## config.mk

```make
export PLATFORM = asap7
export DESIGN_NAME = instr_fetch_stage
export DESIGN_NICKNAME = d
export VERILOG_FILES = /design/src/rtl/instr_fetch_stage_pkg.sv /design/src/rtl/instr_fetch_stage_pc_reg.sv /design/src/rtl/instr_fetch_stage.sv
export SDC_FILE = /design/constraint.sdc
export NUM_CORES = 1
export LEC_CHECK = 0
export BUFFER_PORTS_ARGS = -buffer_cell BUFx2_ASAP7_75t_R
export CAP_MARGIN = 20
export CORE_MARGIN = 1
export CORE_UTILIZATION = 46
export CORNER = TC
export CTS_CLUSTER_SIZE = 14
export DETAILED_ROUTE_END_ITERATION = 6
export GPL_ROUTABILITY_DRIVEN = 0
export PLACE_DENSITY = 0.71
export SLEW_MARGIN = 20
export SYNTH_ARGS = -nofsm -noshare
export SYNTH_HDL_FRONTEND = slang
export SYNTH_HIERARCHICAL = 1
export SYNTH_MINIMUM_KEEP_SIZE = 0
export SYNTH_SLANG_ARGS = --single-unit
```

## constraint.sdc

```tcl
# times in ps, capacitances in fF
create_clock -name clk -period 460 [get_ports clk]
set_input_delay 0 -clock clk [delete_from_list [all_inputs] [get_ports clk]]
set_output_delay 0 -clock clk [all_outputs]
set_load 5 [all_outputs]
```

## src/rtl/instr_fetch_stage_pkg.sv

```systemverilog
// instr_fetch_stage_pkg: fetch constants and the rst > redirect > stall > advance priority encoding
package instr_fetch_stage_pkg;
  localparam logic [31:0] NOP_INSTR = 32'h0000_0013;
  localparam logic [31:0] RESET_PC_DEFAULT = 32'h0000_0000;
  typedef enum logic [1:0] {SEL_RESET, SEL_REDIRECT, SEL_STALL, SEL_ADVANCE} fetch_sel_e;
  function automatic fetch_sel_e fetch_sel(input logic rst, input logic redirect, input logic stall);
    return rst ? SEL_RESET : redirect ? SEL_REDIRECT : stall ? SEL_STALL : SEL_ADVANCE;
  endfunction
endpackage

```

## src/rtl/instr_fetch_stage_pc_reg.sv

```systemverilog
// fetch_pc_reg: next-fetch PC register with reset/redirect/stall/+4 mux and sticky misalign flag
module fetch_pc_reg
  import instr_fetch_stage_pkg::*;
#(
  parameter logic [31:0] RESET_PC = RESET_PC_DEFAULT
) (
  input  logic        clk,
  input  logic        rst,
  input  logic        stall,
  input  logic        redirect_valid,
  input  logic [31:0] redirect_pc,
  output logic [31:0] pc_q,
  output logic        misalign
);
  fetch_sel_e sel;
  logic [31:0] pc_d;
  logic misalign_d;
  always_comb begin
    sel = fetch_sel(rst, redirect_valid, stall);
    pc_d = sel == SEL_RESET ? RESET_PC :
           sel == SEL_REDIRECT ? {redirect_pc[31:2], 2'b00} :
           sel == SEL_STALL ? pc_q : pc_q + 32'd4;
    misalign_d = sel == SEL_RESET ? 1'b0 :
                 sel == SEL_REDIRECT ? misalign | (|redirect_pc[1:0]) : misalign;
  end
  always_ff @(posedge clk) begin
    pc_q <= pc_d;
    misalign <= misalign_d;
  end
endmodule

```

## src/rtl/instr_fetch_stage.sv

```systemverilog
// instr_fetch_stage: PC, synchronous-BRAM request tracking and IF/ID register with stall and redirect flush
module instr_fetch_stage
  import instr_fetch_stage_pkg::*;
#(
  parameter logic [31:0] RESET_PC = RESET_PC_DEFAULT,
  parameter int IMEM_ADDR_W = 14
) (
  input  logic                   clk,
  input  logic                   rst,
  input  logic                   stall_i,
  input  logic                   redirect_valid_i,
  input  logic [31:0]            redirect_pc_i,
  output logic [IMEM_ADDR_W-1:0] imem_addr_o,
  input  logic [31:0]            imem_rdata_i,
  output logic                   if_id_valid_o,
  output logic [31:0]            if_id_instr_o,
  output logic [31:0]            if_id_pc_o,
  output logic [31:0]            if_id_pc_plus4_o,
  output logic                   misalign_o
);
  logic [31:0] pc_q, req_pc_q;
  logic req_valid_q;
  fetch_sel_e sel;
  fetch_pc_reg #(.RESET_PC(RESET_PC)) u_pc (
    .clk(clk),
    .rst(rst),
    .stall(stall_i),
    .redirect_valid(redirect_valid_i),
    .redirect_pc(redirect_pc_i),
    .pc_q(pc_q),
    .misalign(misalign_o)
  );
  always_comb begin
    sel = fetch_sel(rst, redirect_valid_i, stall_i);
    imem_addr_o = stall_i ? req_pc_q[IMEM_ADDR_W+1:2] : pc_q[IMEM_ADDR_W+1:2];
  end
  always_ff @(posedge clk) begin
    if (sel == SEL_RESET) begin
      req_valid_q <= 1'b0;
      req_pc_q <= RESET_PC;
      if_id_valid_o <= 1'b0;
      if_id_instr_o <= NOP_INSTR;
      if_id_pc_o <= 32'd0;
      if_id_pc_plus4_o <= 32'd4;
    end else if (sel == SEL_REDIRECT) begin
      req_valid_q <= 1'b0;
      if_id_valid_o <= 1'b0;
      if_id_instr_o <= NOP_INSTR;
    end else if (sel == SEL_ADVANCE) begin
      req_pc_q <= pc_q;
      req_valid_q <= 1'b1;
      if_id_valid_o <= req_valid_q;
      if_id_instr_o <= req_valid_q ? imem_rdata_i : NOP_INSTR;
      if_id_pc_o <= req_pc_q;
      if_id_pc_plus4_o <= req_pc_q + 32'd4;
    end
  end
endmodule

```

==> results of run 1 <==
==> cell type report <==
cell class / count / area (um^2) / area share, %
Multi-Input combinational cell: 555 / 57.6 / 38.4
Sequential cell: 159 / 46.4 / 30.9
Clock inverter: 8 / 0.642 / 0.427
Tap cell: 116 / 3.38 / 2.25
Inverter: 142 / 6.21 / 4.13
Clock buffer: 22 / 4.36 / 2.90
Timing Repair Buffer: 429 / 31.6 / 21.0
Tie cell: 2 / 0.0875 / 0.0582
==> synth_stat cells (14+ instances only) <==
library cell    n
AND2x2         38
AND3x1         42
AO21x1         32
BUFx2          69
DFFHQNx1      159
INVx1         142
NAND2x1        52
NOR2x1         23
OA211x2        39
OA21x2         95
OAI21x1        59
OR2x2          14
OR3x1          54
OR4x1          26
XNOR2x2        18
==> kinds of logic after synthesis <==
| family | count (synthesis) |
|---|---|
| AOI/OAI and AO/OA | 260 |
| xor gates and xnor gates | 22 |
| buffers and inverters | 222 |
| DFF | 159 |
| other | 1 |
| and+or+nand+nor | 273 |
==> power by group through the flow <==
stage / clock network (mW) / logic (mW) / registers [mW]
after floorplan: 0 / 0.121 / 0.462
after global placement: 0 / 0.138 / 0.473
after detailed placement: 0 / 0.138 / 0.474
after CTS: 0.364 / 0.167 / 0.461
after global routing: 0.376 / 0.176 / 0.461
final: 0.361 / 0.168 / 0.461
==> metrics by stage <==
stage	total power, mW	hold WS (ps)
floorplan	0.583	-2.84
global placement	0.611	24.0
detailed placement	0.612	24.5
CTS	0.992	0.117
global route	1.01	0.639
finish	0.990	2.75
==> repair_timing <==
action / 4_1_cts / 5_1_grt
hold buffers: 234 / 7
setup endpoints to repair: 0 / 0
hold endpoints to repair: 72 / 7
setup buffers: 0 / 0
==> state kept, by name, summed over array words and instances, names as in the netlist <==
signal / cells
u_pc/pc_q: 30
if_id_instr_o: 32
req_pc_q: 32
if_id_valid_o: 1
if_id_pc_o: 32
if_id_pc_plus4_o: 30
req_valid_q: 1
u_pc/misalign: 1
==> tightest hold or removal path, delay by kind of cell <==
kind                   cells  cell delay [ps]
AO/OA/AOI/OAI              2               27
buffers and inverters      5               72
==> per-layer routing <==
metal,vias to the layer above,share of wire [%]
M3,555,46
M4,134,8.3
M5,0,4.2
M7,-,0
M1,3880,-
M6,0,0
M2,4954,41
==> cell usage in the layout (no fill, tap or decap), types with 3 or more instances in the layout <==
master and instances:
AO21x1 32, OAI21x1 59, OA21x2 95, NOR3x1 5, OR3x1 54, INVx3 6
OR4x1 26, AOI211x1 4, BUFx3 6, OR2x2 14, AND2x2 38, XNOR2x2 18
BUFx6f 3, BUFx10 18, AO22x1 9, OA211x2 39, NOR2x1 23, AO221x1 5
INVx1 142, BUFx2 422, OR5x1 11, AO32x1 10, AND3x1 42, DFFHQNx1 159
NAND2x1 52
==> path summary, 6_finish.rpt <==
check | start | end
setup / recovery | req_pc_q[3] | if_id_pc_plus4_o[29]
hold / removal | redirect_pc_i[11] | u_pc/pc_q[11]
setup reg to reg | req_pc_q[3] | if_id_pc_plus4_o[29]
hold reg to reg | if_id_pc_o[29] | if_id_pc_o[29]
==> impl_metrics.tcl, run 1 <==
set metrics [dict create \
    status "finished, final reports clean" \
    reg2regPathDepth 5 \
    finalHoldViolCount 0 \
    fp.dieH_um 17.9 \
    grt_use_total_pct 9.92 \
    dr.pass1.iters 4 \
    power.switching_mw 0.266 \
    cts-buffers-inserted 17 \
    r2r_setup_slack_ps 122 \
    cts_sinks 159 \
    setup_viol 0 \
    synth_comb_area_leader "compound AO/OA/AOI/OAI gates" \
    drv_cap 0 \
    rows 58 \
    max_clock_freq_mhz 2960 \
    synth_top_area_share_pct 39.8 \
    vias 9523 \
    cp_cell_sequence "OR4x2 > OR3x1 > OR3x2 > OA211x2 > AO221x2" \
    hp-class "in -> reg" \
    via_per_inst 6.65 \
    insertion_delay_ps 86 \
    worstPathMaxFanout 9 \
    path_buf_inv 0 \
    synth_area_um2 116 \
    yosysWarningCount 33 \
    fin_util_pct 60.4 \
    skew_ps 7.22 \
    grt_use_m3_pct 18.9 \
    finalInstanceArea_um2 150 \
    synth-seq-area-share_pct 39.8 \
    timing.final.ws_setup_ps 122 \
    synth_xor_area_share_pct 3.05 \
    fin_cells 1433 \
    drive_gt1_share_pct 51.1 \
    htree_levels 4 \
    use_m4_pct 2.97 \
    dpl_cell_area_um2 128 \
    clkPwrFrac_pct 36.4 \
    dpl.cell_count 1162 \
    final_max_slew_viol_count 0 \
    m2_usage_pct 23.8 \
    synth_cell_type_count 38 \
    diodes 0 \
    drt_iter0_drc 211 \
    avgSynthCellArea_um2 0.124 \
    route.detailed.drc 0 \
    synth_simple_gate_area_share_pct 21.6 \
    endpoint_kind "flip-flop" \
    vdd.ir_drop.worst_v 0.00296 \
    port_buffers 179 \
    place_ws_ps 125 \
    dpl.hpwl_um 1810 \
    ys_ff_latch 159 \
    swShare_pct 26.9 \
    synthArstFlopShare_pct 0 \
    fillCellCount 1343 \
    grt_max_degree 88 \
    cts-root-buf "BUFx4" \
    detail_route.wl_per_cell_um 1.87 \
    slowest_stage "DFFHQNx1" \
    synth-compound-area-share_pct 24.8 \
    setup_tns_ps 0 \
    grt_pass1_wl_um 4170 \
    grt.overflow.total 0 \
    post-route-min-period_ps 338 \
    coreArea_um2 249 \
    die_x_um 17.9 \
    die-area_um2 321 \
    seqPwrFrac_pct 46.5 \
    slew_headroom_pct 34.2 \
    cts_resized 0 \
    worstPathArrival_ps 417 \
    nets 1374 \
    crit_family "simple AND/OR/NAND/NOR gates" \
    synthAdderAreaFrac_pct 0 \
    period_share_pct 73.5 \
    cp-start-kind "flip-flop" \
    holdPathStages 7 \
    wl_m2_um 1110 \
    ant_nets 0 \
    initial_core_util_pct 46.9 \
    clk_pin_slew_ps 16 \
    synthTopCellsByArea "DFFHQNx1 40%, OA21x2 8.3%, OAI21x1 5.9%, INVx1 5.3%, BUFx2 4.3%" \
    drt_wl_total_um 2680 \
    area_growth_pct 29.0 \
    m4_length_um 224 \
    p_leak_nw 144 \
    crit_type "reg -> reg" \
    cts_tree "built" \
    internal_power_mw 0.723 \
    yosysTopAreaCell "DFFHQNx1" \
    synth_cells 937 \
    pwr_density_cell_nw_per_um2 6590 \
    max-clock-path-buffers 2 \
    wl_m3_um 1240 \
    ioPinCount 180 \
    slowest_delay_ps 80 \
    power_frac_comb_pct 17.0 \
    first_global_vias 8773 \
    path_depth 5 \
    tightest_slew_ps 211 \
    rsz0062_at_grt "false" \
    worst_ep_required_time_ps 539 \
    grt_busiest_layer "M2" \
    synth_flop_cell "DFFHQNx1" \
]
Power figures use the tool's default switching activity.
==> run 2, diff against run 1 <==
ABC_AREA = 1   (was not set)
PLACE_DENSITY = 0.7   (was 0.71)
clock period = 326 ps   (was 460 ps; I/O delays follow)
==> run 2 against run 1 <==
Against the previous run:
- critical path depth increased by 4
- final cell count increased by 11%
- maximum frequency increased by 18%
- sequential power increased by 35%
- largest power group unchanged
==> impl_metrics.tcl, run 2 <==
set metrics [dict create \
    synth-compound-area-share_pct 25.0 \
    grt_max_degree 87 \
    area_growth_pct 28.5 \
    status "finished, final reports clean" \
    power_frac_comb_pct 15.5 \
    synth_top_area_share_pct 36.3 \
    initial_core_util_pct 46.7 \
    avgSynthCellArea_um2 0.120 \
    first_global_vias 9707 \
    whs_ps 3.65 \
    fin_cells 1587 \
    synthArstFlopShare_pct 0 \
    mostFrequentLayoutCell "BUFx2" \
    hp-class "in -> reg" \
    p_leak_nw 151 \
    htree_levels 4 \
    die-area_um2 348 \
    period_share_pct 88.0 \
    ioPinCount 180 \
    cp-start-kind "flip-flop" \
    internal_power_mw 0.952 \
    crit_type "reg -> reg" \
    power.switching_mw 0.394 \
    die_x_um 18.7 \
    synth_cells 1063 \
    synth_comb_area_leader "simple AND/OR/NAND/NOR gates" \
    coreArea_um2 273 \
    seqPwrFrac_pct 46.1 \
    worstPathArrival_ps 359 \
    pwr_density_cell_nw_per_um2 8210 \
    synth_cell_type_count 36 \
    post-cts-setup-buffers 0 \
    swShare_pct 29.3 \
    tightest_slew_ps 228 \
    vias 10400 \
    synthTopCellsByArea "DFFHQNx1 36%, NOR2x1 8.6%, NAND2x1 7.3%, INVx1 6.2%, AO32x1 5.9%" \
    final_max_slew_viol_count 0 \
    cts_resized 0 \
    vdd.ir_drop.worst_v 0.00456 \
    yosysWarningCount 33 \
    grt.overflow.total 0 \
    setup_viol 0 \
    fin_util_pct 60.1 \
    cts-root-buf "BUFx4" \
    worstPathMaxFanout 8 \
    reg_top3 "if_id_instr_o x32, if_id_pc_o x32, req_pc_q x32" \
    max-clock-path-buffers 2 \
    dpl_cell_area_um2 141 \
    synthTopCellsByCount "181 x INVx1, 159 x DFFHQNx1, 125 x NOR2x1" \
    timing.final.ws_setup_ps 39.2 \
    drv_cap 0 \
    skew_ps 6.07 \
    grt_pass1_wl_um 4800 \
    port_buffers 179 \
    cts-buffers-inserted 17 \
    cts_tree "built" \
    grt_use_total_pct 10.7 \
    route.detailed.drc 0 \
    dr.pass1.iters 4 \
    slew_headroom_pct 28.9 \
    fillCellCount 1429 \
    finalInstanceArea_um2 164 \
    drive_gt1_share_pct 41.0 \
    rsz0062_at_grt "false" \
    endpoint_kind "flip-flop" \
    ctsHoldBuffers 237 \
    worst_ep_required_time_ps 398 \
    clkPwrFrac_pct 38.4 \
    synth_area_um2 128 \
    rows 61 \
    post-route-min-period_ps 287 \
    via_per_inst 6.53 \
    dpl.cell_count 1316 \
    yosys.cell_count.top_type "INVx1" \
    synth_xor_area_share_pct 0.640 \
    synth_flop_cell "DFFHQNx1" \
    insertion_delay_ps 86 \
    nets 1520 \
    p_total_mw 1.35 \
    setup_tns_ps 0 \
    cts_sinks 159 \
    synthAdderAreaFrac_pct 0 \
    detail_route.wl_per_cell_um 1.92 \
    yosysTopAreaCell "DFFHQNx1" \
    fp.dieH_um 18.7 \
    dpl.hpwl_um 2170 \
    drt_iter0_drc 310 \
    clk_pin_slew_ps 18 \
    place_ws_ps 58.9 \
    drt_wl_total_um 3040 \
    ys_ff_latch 159 \
    ant_nets 0 \
    diodes 0 \
    finalHoldViolCount 0 \
    max_clock_freq_mhz 3490 \
    synth_simple_gate_area_share_pct 27.4 \
    synth-seq-area-share_pct 36.3 \
    layout_common_cells "418 x BUFx2, 181 x INVx1, 159 x DFFHQNx1" \
]
## run 2: changes by cell type after synthesis, sizes merged, moves of 17 or more
| cell | delta |
|---|---|
| NAND3 | +17 |
| INV | +47 |
| NOR2 | +114 |
| NAND2 | +66 |
| XNOR2 | -20 |
| OA21 | -66 |
| AOI21 | +47 |
| OR4 | -27 |
| OA211 | -22 |
| BUF | -17 |
| AO32 | +54 |
| OR3 | -45 |
## run 2: logic make-up after synthesis
kind of cell | Yosys count
buffers and inverters | 252
AO/OA/AOI/OAI | 280
XOR/XNOR | 5
AND/OR/NAND/NOR | 366
flip-flops | 159
other | 1
## run 2: power groups by stage
stage | clock network, mW | logic [mW] | registers [mW]
floorplan | 0 | 0.127 | 0.639
global placement | 0 | 0.162 | 0.641
detailed placement | 0 | 0.162 | 0.641
CTS | 0.519 | 0.207 | 0.621
global route | 0.538 | 0.218 | 0.621
finish | 0.517 | 0.208 | 0.621
## run 2: per-layer routing
metal,share of wire (%),wire (um),global-route usage (%)
M2,39,1200,25.5
M3,48,1470,21.5
M4,9.7,296,2.85
M5,2.7,82,2.36
M6,0,0,0
M7,0,0,0
## run 2: final timing paths
path	slack, ps	cells past startpoint	to	startpoint
worst max-delay path	39	9	u_pc/pc_q[31]	u_pc/pc_q[3]
worst min-delay path	4	7	u_pc/pc_q[10]	redirect_pc_i[10]
worst max register to register	39	9	u_pc/pc_q[31]	u_pc/pc_q[3]
worst min register to register	52	1	if_id_pc_plus4_o[6]	if_id_pc_plus4_o[6]
## run 2: final cells by class
cell class | instances | area (um^2) | share of cell area [%]
multi-input cells | 651 | 67.8 | 41.3
repair buffers | 432 | 32.1 | 19.6
inverters | 189 | 8.38 | 5.11
clock inverters | 14 | 2.14 | 1.31
clock buffers | 18 | 3.57 | 2.18
well taps | 122 | 3.56 | 2.17
tie cells | 2 | 0.0875 | 0.0534
flip-flops and latches | 159 | 46.4 | 28.3
## run 2: critical path, cell delays in order (launching register included)
cell      delay, ps
DFFHQNx1         70
NOR2x2           29
NAND2x2          28
NOR2x2           21
NAND2x2          39
NOR2x2           22
NAND2x1          15
AOI21x1          12
OAI21x1          15
BUFx2            19
==> run 3, diff against run 2 <==
CTS_BUF_LIST = BUFx8_ASAP7_75t_R   (was not set)
==> run 3 against run 2 <==
Against the previous run:
- clock power is 11% lower
- critical path depth is 2 lower
- critical endpoint is now if_id_pc_plus4_o[28]
- wire length is 3.4% lower
- global-route usage is 0.46 points lower
- largest power group unchanged
==> impl_metrics.tcl, run 3 (synthesis results as in run 2) <==
set metrics [dict create \
    port_buffers 179 \
    pwr_density_cell_nw_per_um2 8110 \
    area_growth_pct 22.7 \
    via_per_inst 6.68 \
    cts_sinks 159 \
    hp-class "in -> reg" \
    cp-start-kind "flip-flop" \
    r2r_setup_slack_ps 56 \
    fp.dieH_um 18.7 \
    p_leak_nw 140 \
    layout_common_cells "324 x BUFx2, 181 x INVx1, 159 x DFFHQNx1" \
    route.detailed.drc 0 \
    drv_cap 0 \
    drive_gt1_share_pct 37.0 \
    detail_route.wl_per_cell_um 1.97 \
    vias 9979 \
    setup_tns_ps 0 \
    htree_levels 4 \
    cts-root-buf "BUFx8" \
    crit_type "reg -> reg" \
    drt_iter0_drc 267 \
    hold_start "redirect_pc_i[4]" \
    tightest_slew_ps 230 \
    mostFrequentLayoutCell "BUFx2" \
    slowest_stage "DFFHQNx1" \
    grt_max_degree 87 \
    endpoint_kind "flip-flop" \
    worstPathMaxFanout 10 \
    nets 1426 \
    reg2reg_to "if_id_pc_plus4_o[28]" \
    reg2reg_from "req_pc_q[2]" \
    vdd.ir_drop.worst_v 0.00399 \
    cp_cell_sequence "NOR2x2 > NAND2x2 > NOR2x2 > NAND2x2 > NOR2x1 > AOI21x1 > AOI21x1" \
    fin_util_pct 57.3 \
    initial_core_util_pct 46.7 \
    finalInstanceArea_um2 157 \
    final_max_slew_viol_count 0 \
    dr.pass1.iters 4 \
    skew_ps 5.23 \
    rsz0062_at_grt "false" \
    fillCellCount 1451 \
    dpl_cell_area_um2 141 \
    period_share_pct 83.0 \
    rows 61 \
    p_total_mw 1.27 \
    reg_top3 "if_id_instr_o x32, if_id_pc_o x32, req_pc_q x32" \
    cts_resized 0 \
    worst_ep_required_time_ps 382 \
    slew_headroom_pct 28.1 \
    ant_nets 0 \
    clk_pin_slew_ps 20 \
    diodes 0 \
    die-area_um2 348 \
    whs_ps 3.75 \
    grt_pass1_wl_um 4610 \
    insertion_delay_ps 65 \
    post-cts-setup-buffers 0 \
    holdPathStages 4 \
    cts_tree "built" \
    dpl.hpwl_um 2170 \
    finalHoldViolCount 0 \
    die_x_um 18.7 \
    max_clock_freq_mhz 3700 \
    drt_wl_total_um 2940 \
    slowest_delay_ps 82 \
    first_global_vias 9245 \
    coreArea_um2 273 \
    max-clock-path-buffers 2 \
    post-route-min-period_ps 270 \
    ioPinCount 180 \
    grt_use_total_pct 10.3 \
    hold_end "u_pc/pc_q[4]" \
    reg2regPathDepth 7 \
    cts-buffers-inserted 17 \
    setup_viol 0 \
    worstPathArrival_ps 326 \
    grt.overflow.total 0 \
    status "finished, final reports clean" \
]
[run 3: cell types whose count changed in the layout (fill, tap and decap cells not counted), sizes merged]
cell,previous run,this run
BUF,450,355
INV,200,201
[run 3: worst max-delay path: cells and delay by family (launching register included)]
kind	cells	cell delay, ps
flops	1	82
compound gates	2	27
simple gates	5	150
[run 3: area by class of cell]
cell class / instances / area, um^2 / share of cell area, %
tie: 2 / 0.0875 / 0.0559
sequential: 159 / 46.4 / 29.6
multi-input combinational: 651 / 67.8 / 43.3
timing repair buffer: 338 / 25.3 / 16.1
clock buffer: 17 / 2.97 / 1.90
clock inverter: 15 / 2.20 / 1.41
inverter: 189 / 8.38 / 5.35
tap: 122 / 3.56 / 2.27
[run 3: worst max-delay path by stage]
stage,start,end,depth (start not counted)
floorplan,u_pc/pc_q[3],u_pc/pc_q[31],8
global placement,u_pc/pc_q[3],u_pc/pc_q[31],8
detailed placement,u_pc/pc_q[3],u_pc/pc_q[30],8
CTS,req_pc_q[2],if_id_pc_plus4_o[28],7
global route,req_pc_q[2],if_id_pc_plus4_o[27],7
finish,req_pc_q[2],if_id_pc_plus4_o[28],7
[run 3: timing repair]
item	CTS	global route
endpoints found under the setup margin	0	0
hold buffers	145	0
hold endpoints to repair	62	0
[run 3: routing by layer]
metal	GRT usage [%]	vias to the layer above	routed length, um
M3	20.2	598	1390
M6	0	0	0
M7	0	-	0
M2	25.0	5244	1180
M1	-	4043	-
M4	2.55	94	293
M5	2.43	0	78
[run 3: power breakdown]
part	internal (mW)	leakage [nW]	total, mW	switching (mW)
Combinational	0.0831	98.8	0.193	0.110
Sequential	0.600	35.1	0.619	0.0187
Clock	0.206	6.03	0.458	0.252
[run 3: through the flow]
stage | setup WS, ps | instances
2_1_floorplan | 77.2 | 1064
3_3_place_gp | 62.5 | 1316
3_5_place_dp | 58.9 | 1316
4_1_cts | 57.4 | 1493
5_1_grt | 47.0 | 1493
6_report | 55.5 | 1493
